$ cat src/rtl/bdd_pkg.sv
// Shared BDD accelerator definitions: node-word layout and default table geometry.
package bdd_pkg;

  localparam int unsigned VAR_W      = 8;
  localparam int unsigned PTR_W      = 12;
  localparam int unsigned NODE_W     = VAR_W + 2 * PTR_W;
  localparam int unsigned DEF_ADDR_W = 5;
  localparam int unsigned DEF_DEPTH  = 32;

  typedef struct packed {
    logic [VAR_W-1:0] var_idx;
    logic [PTR_W-1:0] lo;
    logic [PTR_W-1:0] hi;
  } bdd_node_t;

  function automatic bdd_node_t make_node(input logic [VAR_W-1:0] var_idx,
                                          input logic [PTR_W-1:0] lo,
                                          input logic [PTR_W-1:0] hi);
    bdd_node_t n;
    n.var_idx = var_idx;
    n.lo      = lo;
    n.hi      = hi;
    return n;
  endfunction

endpackage

$ cat src/rtl/bdd_node_sram_if.sv
// Write/read/invalidate bus of the BDD node table; master drives requests, slave returns status.
interface bdd_node_sram_if #(
  parameter int unsigned ADDR_WIDTH = 5,
  parameter int unsigned DATA_WIDTH = 32,
  parameter int unsigned CNT_W      = 6
);
  logic                  i_wr_en;
  logic [ADDR_WIDTH-1:0] i_wr_addr;
  logic [DATA_WIDTH-1:0] i_wr_data;
  logic                  i_rd_en;
  logic [ADDR_WIDTH-1:0] i_rd_addr;
  logic                  i_inv;
  logic [DATA_WIDTH-1:0] o_rd_data;
  logic                  o_rd_valid;
  logic                  o_rd_hit;
  logic [CNT_W-1:0]      o_count;
  logic                  o_full;

  modport master (
    output i_wr_en, i_wr_addr, i_wr_data, i_rd_en, i_rd_addr, i_inv,
    input  o_rd_data, o_rd_valid, o_rd_hit, o_count, o_full
  );

  modport slave (
    input  i_wr_en, i_wr_addr, i_wr_data, i_rd_en, i_rd_addr, i_inv,
    output o_rd_data, o_rd_valid, o_rd_hit, o_count, o_full
  );
endinterface

$ cat src/rtl/bdd_valid_tracker.sv
// Per-entry valid bits and occupancy count; invalidate clears before a same-cycle set.
module bdd_valid_tracker #(
  parameter int unsigned ADDR_WIDTH = 5,
  parameter int unsigned DEPTH      = 32,
  parameter int unsigned CNT_W      = $clog2(DEPTH + 1)
) (
  input  logic                  i_clk,
  input  logic                  i_rst,
  input  logic                  i_set,
  input  logic [ADDR_WIDTH-1:0] i_set_addr,
  input  logic                  i_inv,
  input  logic [ADDR_WIDTH-1:0] i_rd_addr,
  output logic                  o_hit_c,
  output logic [CNT_W-1:0]      o_count
);

  localparam int unsigned IDX_W = (DEPTH > 1) ? $clog2(DEPTH) : 1;

  logic [DEPTH-1:0] valid_d, valid_q;
  logic [CNT_W-1:0] count_d, count_q;

  // Count only moves on invalid-to-valid transitions, so it cannot exceed DEPTH.
  always_comb begin
    valid_d = i_inv ? '0 : valid_q;
    count_d = i_inv ? '0 : count_q;
    if (i_set) begin
      valid_d[IDX_W'(i_set_addr)] = 1'b1;
      if (i_inv || !valid_q[IDX_W'(i_set_addr)]) begin
        count_d = count_d + CNT_W'(1);
      end
    end
  end

  always_ff @(posedge i_clk or posedge i_rst) begin
    if (i_rst) begin
      valid_q <= '0;
      count_q <= '0;
    end else begin
      valid_q <= valid_d;
      count_q <= count_d;
    end
  end

  assign o_hit_c = (32'(i_rd_addr) < DEPTH) && valid_q[IDX_W'(i_rd_addr)];
  assign o_count = count_q;

endmodule

$ cat src/rtl/bdd_node_sram.sv
// Dual-port BDD node table: synchronous write, registered read with hit flag, bulk invalidate.
module bdd_node_sram
  import bdd_pkg::*;
#(
  parameter int unsigned ADDR_WIDTH = DEF_ADDR_W,
  parameter int unsigned DATA_WIDTH = NODE_W,
  parameter int unsigned DEPTH      = DEF_DEPTH,
  parameter int unsigned BYPASS     = 1
) (
  input  logic            i_clk,
  input  logic            i_rst,
  bdd_node_sram_if.slave  bus
);

  localparam int unsigned CNT_W = $clog2(DEPTH + 1);
  localparam int unsigned IDX_W = (DEPTH > 1) ? $clog2(DEPTH) : 1;

  if (DEPTH > 2 ** ADDR_WIDTH) begin : g_depth_check
    $error("bdd_node_sram: DEPTH exceeds address space");
  end

  logic [DATA_WIDTH-1:0] mem_q [DEPTH];
  logic                  wr_ok_c, rd_ok_c, same_c, trk_hit_c;
  logic [CNT_W-1:0]      count_c;
  logic [DATA_WIDTH-1:0] rd_data_d, rd_data_q;
  logic                  rd_hit_d, rd_hit_q;
  logic                  rd_valid_d, rd_valid_q;

  assign wr_ok_c = bus.i_wr_en && (32'(bus.i_wr_addr) < DEPTH);
  assign rd_ok_c = 32'(bus.i_rd_addr) < DEPTH;
  assign same_c  = wr_ok_c && (bus.i_wr_addr == bus.i_rd_addr);

  bdd_valid_tracker #(
    .ADDR_WIDTH (ADDR_WIDTH),
    .DEPTH      (DEPTH),
    .CNT_W      (CNT_W)
  ) u_valid (
    .i_clk      (i_clk),
    .i_rst      (i_rst),
    .i_set      (wr_ok_c),
    .i_set_addr (bus.i_wr_addr),
    .i_inv      (bus.i_inv),
    .i_rd_addr  (bus.i_rd_addr),
    .o_hit_c    (trk_hit_c),
    .o_count    (count_c)
  );

  // Data array carries no reset so it can map onto block RAM.
  always_ff @(posedge i_clk) begin
    if (wr_ok_c) begin
      mem_q[IDX_W'(bus.i_wr_addr)] <= bus.i_wr_data;
    end
  end

  // Hit uses pre-invalidate valid bits; forwarding overrides when enabled.
  always_comb begin
    rd_data_d  = rd_data_q;
    rd_hit_d   = rd_hit_q;
    rd_valid_d = bus.i_rd_en;
    if (bus.i_rd_en) begin
      if (!rd_ok_c) begin
        rd_data_d = '0;
        rd_hit_d  = 1'b0;
      end else if ((BYPASS != 0) && same_c) begin
        rd_data_d = bus.i_wr_data;
        rd_hit_d  = 1'b1;
      end else begin
        rd_data_d = mem_q[IDX_W'(bus.i_rd_addr)];
        rd_hit_d  = trk_hit_c;
      end
    end
  end

  always_ff @(posedge i_clk or posedge i_rst) begin
    if (i_rst) begin
      rd_data_q  <= '0;
      rd_hit_q   <= 1'b0;
      rd_valid_q <= 1'b0;
    end else begin
      rd_data_q  <= rd_data_d;
      rd_hit_q   <= rd_hit_d;
      rd_valid_q <= rd_valid_d;
    end
  end

  assign bus.o_rd_data  = rd_data_q;
  assign bus.o_rd_hit   = rd_hit_q;
  assign bus.o_rd_valid = rd_valid_q;
  assign bus.o_count    = count_c;
  assign bus.o_full     = (count_c == CNT_W'(DEPTH));

endmodule
$ cat src/flat_wrapper.sv
// flat-port wrapper written by rule: the top's interface ports become plain ports
module bdd_node_sram_flat import bdd_pkg::*;
#(
  parameter int unsigned ADDR_WIDTH = DEF_ADDR_W,
  parameter int unsigned DATA_WIDTH = NODE_W,
  parameter int unsigned DEPTH      = DEF_DEPTH,
  parameter int unsigned BYPASS     = 1
)
  (i_clk, i_rst, bus_i_wr_en, bus_i_wr_addr, bus_i_wr_data, bus_i_rd_en, bus_i_rd_addr, bus_i_inv, bus_o_rd_data, bus_o_rd_valid, bus_o_rd_hit, bus_o_count, bus_o_full);
  bdd_node_sram_if #(.ADDR_WIDTH(ADDR_WIDTH), .DATA_WIDTH(DATA_WIDTH)) bus_i ();
  input  logic i_clk;
  input  logic i_rst;
  input wire logic [$bits(bus_i.i_wr_en)-1:0] bus_i_wr_en;
  input wire logic [$bits(bus_i.i_wr_addr)-1:0] bus_i_wr_addr;
  input wire logic [$bits(bus_i.i_wr_data)-1:0] bus_i_wr_data;
  input wire logic [$bits(bus_i.i_rd_en)-1:0] bus_i_rd_en;
  input wire logic [$bits(bus_i.i_rd_addr)-1:0] bus_i_rd_addr;
  input wire logic [$bits(bus_i.i_inv)-1:0] bus_i_inv;
  output wire logic [$bits(bus_i.o_rd_data)-1:0] bus_o_rd_data;
  output wire logic [$bits(bus_i.o_rd_valid)-1:0] bus_o_rd_valid;
  output wire logic [$bits(bus_i.o_rd_hit)-1:0] bus_o_rd_hit;
  output wire logic [$bits(bus_i.o_count)-1:0] bus_o_count;
  output wire logic [$bits(bus_i.o_full)-1:0] bus_o_full;
  assign bus_i.i_wr_en = bus_i_wr_en;
  assign bus_i.i_wr_addr = bus_i_wr_addr;
  assign bus_i.i_wr_data = bus_i_wr_data;
  assign bus_i.i_rd_en = bus_i_rd_en;
  assign bus_i.i_rd_addr = bus_i_rd_addr;
  assign bus_i.i_inv = bus_i_inv;
  assign bus_o_rd_data = bus_i.o_rd_data;
  assign bus_o_rd_valid = bus_i.o_rd_valid;
  assign bus_o_rd_hit = bus_i.o_rd_hit;
  assign bus_o_count = bus_i.o_count;
  assign bus_o_full = bus_i.o_full;
  bdd_node_sram #(.ADDR_WIDTH(ADDR_WIDTH), .DATA_WIDTH(DATA_WIDTH), .DEPTH(DEPTH), .BYPASS(BYPASS)) u_core (.i_clk(i_clk), .i_rst(i_rst), .bus(bus_i));
endmodule
$ cat config.mk
export PLATFORM = ihp-sg13g2
export DESIGN_NAME = bdd_node_sram_flat
export DESIGN_NICKNAME = d
export VERILOG_FILES = /design/src/rtl/bdd_pkg.sv /design/src/rtl/bdd_node_sram_if.sv /design/src/rtl/bdd_valid_tracker.sv /design/src/rtl/bdd_node_sram.sv /design/src/flat_wrapper.sv
export SDC_FILE = /design/constraint.sdc
export NUM_CORES = 1
export LEC_CHECK = 0
export ABC_AREA = 1
export BUFFER_PORTS_ARGS = -buffer_cell sg13g2_buf_2
export CAP_MARGIN = 10
export CORE_ASPECT_RATIO = 1.2
export CORE_MARGIN = 22
export CORE_UTILIZATION = 44
export DETAILED_ROUTE_END_ITERATION = 16
export PLACE_DENSITY = 0.67
export SYNTH_ARGS = -nofsm -noshare
export SYNTH_HDL_FRONTEND = slang
export SYNTH_SLANG_ARGS = --single-unit
$ cat constraint.sdc
create_clock -name i_clk -period 5.2 [get_ports i_clk]
set_input_delay 1.04 -clock i_clk [delete_from_list [all_inputs] [get_ports i_clk]]
set_output_delay 1.04 -clock i_clk [all_outputs]
set_load 0.02 [all_outputs]
==> summary.md, run 1 <==
| Metric | Value |
|---|---|
| Outcome | `finished with violations` |
| Failing checks | `fanout limit` |
| Critical path type | `primary input to flip-flop` |
| Antenna violations before repair | `0` |
| Register area share after synthesis | `53.2%` |
| # hold bufs at CTS | `0` |
| Critical Path, Cell by Cell | `buf_2 > buf_1 > nor3_1 > nand2_2 > buf_1 > buf_1 > buf_1 > o21ai_1` |
| Fin. max-slew vios | `0` |
| Total track usage | `roughly 11%` |
| Worst Setup Slack, final | `2120 ps` |
| Die Ht | `569 um` |
| Gr ovfl total | `0` |
| Required time of the critical path | `5480 ps` |
| Placed Cells incl. Taps | `7666` |
| Syn Inst Count | `6322` |
| Cts repair resizes | `0` |
| Detail Route Metal4 WL | `~15000 um` |
| DIE AREA | `about 270000 sq um` |
| Max-fanout violation count | `1` |
| Root buf cell | `buf_16` |
| FP Rows | `between 100 and 150` |
| Core Util, Final | `50.4%` |
| Core footprint | `about 230000 sq um` |
| N_diodes | `0` |
| Most used cell, CP | `buf_1` |
| Leak pwr | `7670 nW` |
| Final Power | `24.1 mW` |
| Kind of start point of the critical path | `primary input` |
| Final Critical Period | `3080 ps` |
| Final Hold Vio Count | `0` |
| Port buffer count | `87` |
| Tcrit/Tclk final | `59.2%` |
| Non-Filler Instances | `7861` |
| DP Worst Slack | `1740 ps` |
| Io pins | `88` |
| Yosys warns | `1` |
| RSZ-0062 raised after global routing | `false` |
| Clock slew at reported path FFs | `20 ps` |
| Commonest non-fill, non-tap cell in the layout | `o21ai_1` |
| CTS tree | `done` |
| Number of fill cells | `13079` |
| Number of setup buffers added after CTS | `0` |
| Worst clock skew | `39.3 ps` |
| Worst Tran Pin Value | `815 ps` |
| Routed WL per cell | `around 30 um` |
| Via density | `between 6 and 7` |
| Final wirelength | `roughly 240000 um` |
| Max Freq | `325 MHz` |
| Die width | `slightly below 500 um` |
| Vias in the first global route | `45840` |
| Hold/Removal Path Class | `flip-flop to flip-flop` |
| DRC Markers | `0` |
| Power density cells | `210 nW/um^2` |
| Synth Flop Type | `dfrbpq_1` |
| CTS max path bufs | `4` |
| Share of cells above drive strength 1 | `4.80%` |
| Slowest library cell on the worst path | `nor3_1` |
| Dpl hpwl | `181000 um` |
| CP max FO | `8` |
| Initial DRC Count | `3114` |
| Area grow syn2layout | `13.8%` |
| Well Taps | `0` |
| Most frequent cells in the layout | `o21ai_1 (1416), nand2_1 (1414), dfrbpq_1 (1096)` |
| Clock latency on the worst-skew pair | `roughly 440 ps` |
| First-pass GRT wire length | `348000 um` |
| Max-cap violations | `0` |
| Crit path arrival time | `3350 ps` |
| Setup TNS | `0 ps` |
| Peak VDD IR | `between 20000 and 25000 uV` |
| Pin count of the biggest net entering global routing | `17` |
| Synthesized area per cell | `16.0 sq um` |
| Final net count | `7901` |
| Via count | `47775` |
| Placer Congestion | `0.499` |
| Yosys reg bits | `1096` |
| Post-synthesis cell type count | `28` |
| TritonCTS buffer count | `about 190` |
| Relative max-transition margin | `67.5%` |
| Antenna viol nets, final | `0` |
| Metal3 Routed Length | `105000 um` |
| Count of final setup violators | `0` |
| Initial Util | `44.3%` |
| First-pass DRT Iterations | `5` |
| CP endpoint kind | `flip-flop` |
| Slowest stage delay, CP | `670 ps` |
| Metal2 wire length | `118000 um` |
| Netlist Area Pre-Place | `101000 sq um` |
| CTS Sinks | `around 1100` |
| CTS H-tree depth | `5` |
## worst max-delay path: cells and delay by family
family                 cells  cell delay, ps
buffers and inverters      5            1050
AO/OA/AOI/OAI              1             110
AND/OR/NAND/NOR            2            1130
## synthesized netlist by cell type, types with 58 or more instances
library cell	number	area [sq um]
o21ai_1	1416	12800
nand3_1	450	4080
buf_1	114	827
inv_1	397	2160
nor2_1	126	914
nand2_2	58	631
buf_2	77	699
dfrbpq_1	1096	53700
buf_8	135	3180
nand2_1	1414	10300
nand2b_1	214	1940
a21oi_1	412	3740
buf_4	252	3660
## area by class of cell
| type | instances | area (sq um) | share of cell area, % |
|---|---|---|---|
| clock buffer | 195 | 8850 | 7.70 |
| inverter | 408 | 2280 | 1.98 |
| multi-input combinational | 4222 | 35900 | 31.2 |
| sequential | 1096 | 53700 | 46.7 |
| tie | 1024 | 7430 | 6.47 |
| timing repair buffer | 916 | 6820 | 5.94 |
## cells by family (layout without fill, tap and decap cells)
kind of cell	Yosys count	after routing	share of synthesized area, %
other	1	1024	0.00719
buffers and inverters	1003	1519	11.3
XOR/XNOR	2	2	0.0287
AO/OA/AOI/OAI	1829	1829	16.4
flip-flops	1096	1096	53.2
AND/OR/NAND/NOR	2391	2391	19.1
## state kept, by name, summed over array words and instances, names as in the netlist
signal / flops
u_core.u_valid.o_count: 6
u_core.u_valid.valid_q: 32
u_core.bus.o_rd_hit: 1
u_core.mem_q: 1024
u_core.bus.o_rd_data: 32
u_core.bus.o_rd_valid: 1
## power by group
group / total, mW / internal [mW] / switching (mW)
logic: 2.07 / 0.799 / 1.27
clock network: 8.15 / 5.46 / 2.69
registers: 13.9 / 13.4 / 0.530
## per-layer routing
| layer | vias to the layer above | track usage [%] | share of wire, % |
|---|---|---|---|
| Metal1 | 23690 | - | - |
| Metal2 | 22406 | 26.7 | 49 |
| Metal3 | 1650 | 17.7 | 44 |
| Metal4 | 29 | 0.629 | 6.2 |
| Metal5 | - | 0.00991 | 0.083 |
## stage by stage
step | hold WS, ps | instance area [sq um]
after floorplan | 265 | 108000
after global placement | 275 | 106000
after detailed placement | 280 | 106000
after CTS | 287 | 115000
after global routing | 294 | 115000
final | 285 | 115000
## path summary, 6_finish.rpt
kind | start | endpoint | slack [ps] | cells past startpoint
worst max-delay path | bus_i_wr_addr[1] | u_core.mem_q[8][16] | 2120 | 8
worst min-delay path | u_core.mem_q[23][26] | u_core.mem_q[23][26] | 280 | 2
worst max register to register | u_core.u_valid.valid_q[11] | u_core.u_valid.o_count[4] | 3990 | 9
worst min register to register | u_core.mem_q[23][26] | u_core.mem_q[23][26] | 280 | 2
max in group asynchronous | i_rst | u_core.bus.o_rd_data[19] | 2950 | 5
min in group asynchronous | i_rst | u_core.u_valid.valid_q[9] | 1160 | 2
Power figures use the tool's default switching activity.
==> run 2: changes to the inputs <==
- clock period: 5.2 -> 2.9 ns (I/O delays scaled with it)
==> summary.md, run 2 (synthesis results as in run 1) <==
| Metric | Value |
|---|---|
| Outcome | `finished with violations` |
| Failing checks | `fanout limit` |
| Critical path type | `primary input to flip-flop` |
| Gr ovfl total | `0 (unchanged)` |
| CTS H-tree depth | `5 (unchanged)` |
| Worst-case reg-to-reg path depth | `9 (unchanged)` |
| Area grow syn2layout | `15.0%` |
| # hold bufs at CTS | `0 (unchanged)` |
| Share of cells above drive strength 1 | `6.53% (+1.7 points)` |
| Antenna violations before repair | `3 (+3)` |
| Core Util, Final | `51.0% (+0.53 points)` |
| Most frequent cells in the layout | `o21ai_1 (1416), nand2_1 (1414), dfrbpq_1 (1096)` |
| Number of setup buffers added after CTS | `0 (unchanged)` |
| HP Start | `u_core.mem_q[17][30]` |
| Cts repair resizes | `0 (unchanged)` |
| Hold Crit Depth | `2 (unchanged)` |
| Commonest non-fill, non-tap cell in the layout | `o21ai_1` |
| Critical Path, Cell by Cell | `buf_2 > buf_1 > inv_8 > nor3_1 > buf_1 > nand2_2 > buf_4 > buf_2 > o21ai_1` |
| Required time of the critical path | `3170 ps (-2310 ps)` |
| Kind of start point of the critical path | `primary input` |
| Clock slew at reported path FFs | `20 ps (about the same)` |
| First-pass GRT wire length | `348000 um (+0.19%)` |
| Pin count of the biggest net entering global routing | `17 (unchanged)` |
| Via density | `6.00 (-1.2%)` |
| Initial DRC Count | `3058 (-1.8%)` |
| Core footprint | `228000 sq um (unchanged)` |
| Final wirelength | `239000 um (+0.40%)` |
| CP delay by family, top | `buffers and inverters` |
| Final Critical Period | `2070 ps` |
| RSZ-0062 raised after global routing | `false` |
| Routed WL per cell | `30.1 um (-0.52%)` |
| Hold/Removal Path Class | `flip-flop to flip-flop` |
| Setup TNS | `0 ps (unchanged)` |
| DIE AREA | `274000 sq um (unchanged)` |
| CP max FO | `8 (unchanged)` |
| Max-cap violations | `0 (unchanged)` |
| Relative max-transition margin | `77.5% (+10 points)` |
| Reg-to-Reg End | `u_core.u_valid.o_count[4]` |
| Fin. max-slew vios | `0 (unchanged)` |
| FP Rows | `138 (unchanged)` |
| Root buf cell | `buf_16` |
| Crit path arrival time | `2350 ps (-1000 ps)` |
| Placer Congestion | `0.503 (+0.84%)` |
| Port buffer count | `87 (unchanged)` |
| Die width | `481 um (unchanged)` |
| Worst clock skew | `14.3 ps (-25.0 ps)` |
| Max FFs per register | `1024 (unchanged)` |
| WP buf/inv | `6 (+1)` |
| Power density cells | `372 nW/um^2 (+77%)` |
| Max Freq | `483 MHz` |
| Final net count | `7974 (+0.92%)` |
| Well Taps | `0 (unchanged)` |
| Register bank with the most flops | `u_core.mem_q` |
| R2R Setup Slk | `1600 ps (-2390 ps)` |
| Clock latency on the worst-skew pair | `430 ps (about the same)` |
| Slowest stage delay, CP | `450 ps (-220 ps)` |
| TritonCTS buffer count | `186 (unchanged)` |
| Dpl hpwl | `181000 um (about the same)` |
| First-pass DRT Iterations | `5 (unchanged)` |
| Leak pwr | `7620 nW (-0.60%)` |
| Die Ht | `569 um (unchanged)` |
| Vias in the first global route | `45602 (-0.52%)` |
| N_diodes | `0 (unchanged)` |
| CP endpoint kind | `flip-flop` |
| CTS tree | `done` |
| Via count | `47632 (-0.30%)` |
| CP startpoint | `bus_i_wr_addr[0]` |
| Tcrit/Tclk final | `71.4%` |
| Antenna viol nets, final | `0 (unchanged)` |
| Final Hold Vio Count | `0 (unchanged)` |
| Io pins | `88 (unchanged)` |
| Hold path endpoint | `u_core.mem_q[17][30]` |
| Total track usage | `11.1% (+0.051 points)` |
| Max-fanout violation count | `1 (unchanged)` |
| Count of final setup violators | `0 (unchanged)` |
| CTS Sinks | `1096 (unchanged)` |
| DRC Markers | `0 (unchanged)` |
| Worst Tran Pin Value | `564 ps (-251 ps)` |
| R2r startpoint | `u_core.u_valid.valid_q[3]` |
| CTS max path bufs | `4 (unchanged)` |
| Peak VDD IR | `18600 uV (-9.7%)` |
| Slowest library cell on the worst path | `nand2_2` |
| Initial Util | `44.3% (unchanged)` |
[run 2: changes by cell type in the layout (fill, tap and decap cells not counted), sizes merged]
| cell | previous run | this run |
|---|---|---|
| buf | 1111 | 1184 |
[run 2: cell type report]
type                            instances  area (sq um)
Tie cell                             1024          7430
Timing Repair Buffer                  989          8030
Fill cell                           13019        112000
Inverter                              408          2280
Clock buffer                          195          8850
Multi-Input combinational cell       4222         35900
Sequential cell                      1096         53700
[run 2: power breakdown]
part	internal (mW)	switching [mW]	total (mW)
Combinational	1.47	2.28	3.74
Sequential	24.0	0.948	24.9
Clock	9.78	4.78	14.6
[run 2: per-stage QoR]
stage | power, mW | cell area, sq um | setup slack, ps | cells | hold WS [ps]
6_report | 43.2 | 116000 | 830 | 7934 | 284
5_1_grt | 44.5 | 116000 | 848 | 7934 | 268
4_1_cts | 43.2 | 116000 | 971 | 7934 | 267
3_5_place_dp | 28.7 | 107000 | 459 | 7739 | 278
3_3_place_gp | 28.5 | 107000 | 470 | 7739 | 275
2_1_floorplan | 27.7 | 108000 | 858 | 7345 | 265
[run 2: how the worst max path moves through the flow]
stage / slack (ps) / depth (start not counted) / endpoint
2_1_floorplan: 860 / 1 / u_core.bus.o_rd_data[0]
3_3_place_gp: 470 / 13 / u_core.bus.o_rd_data[1]
3_5_place_dp: 460 / 9 / u_core.mem_q[5][25]
4_1_cts: 970 / 9 / u_core.mem_q[5][25]
5_1_grt: 850 / 9 / u_core.mem_q[5][25]
6_report: 830 / 9 / u_core.mem_q[5][25]
[run 2: per-layer routing]
metal	vias to the layer above	routed length (um)	GRT usage, %
Metal1	23870	-	-
Metal2	22088	119000	26.9
Metal3	1645	105000	17.6
Metal4	29	14400	0.678
Metal5	-	311	0
[run 2: worst register-to-register path, delay by kind of cell (launching register included)]
family	cells	stage delay [ps]
AND/OR/NAND/NOR	9	980
flip-flops	1	210
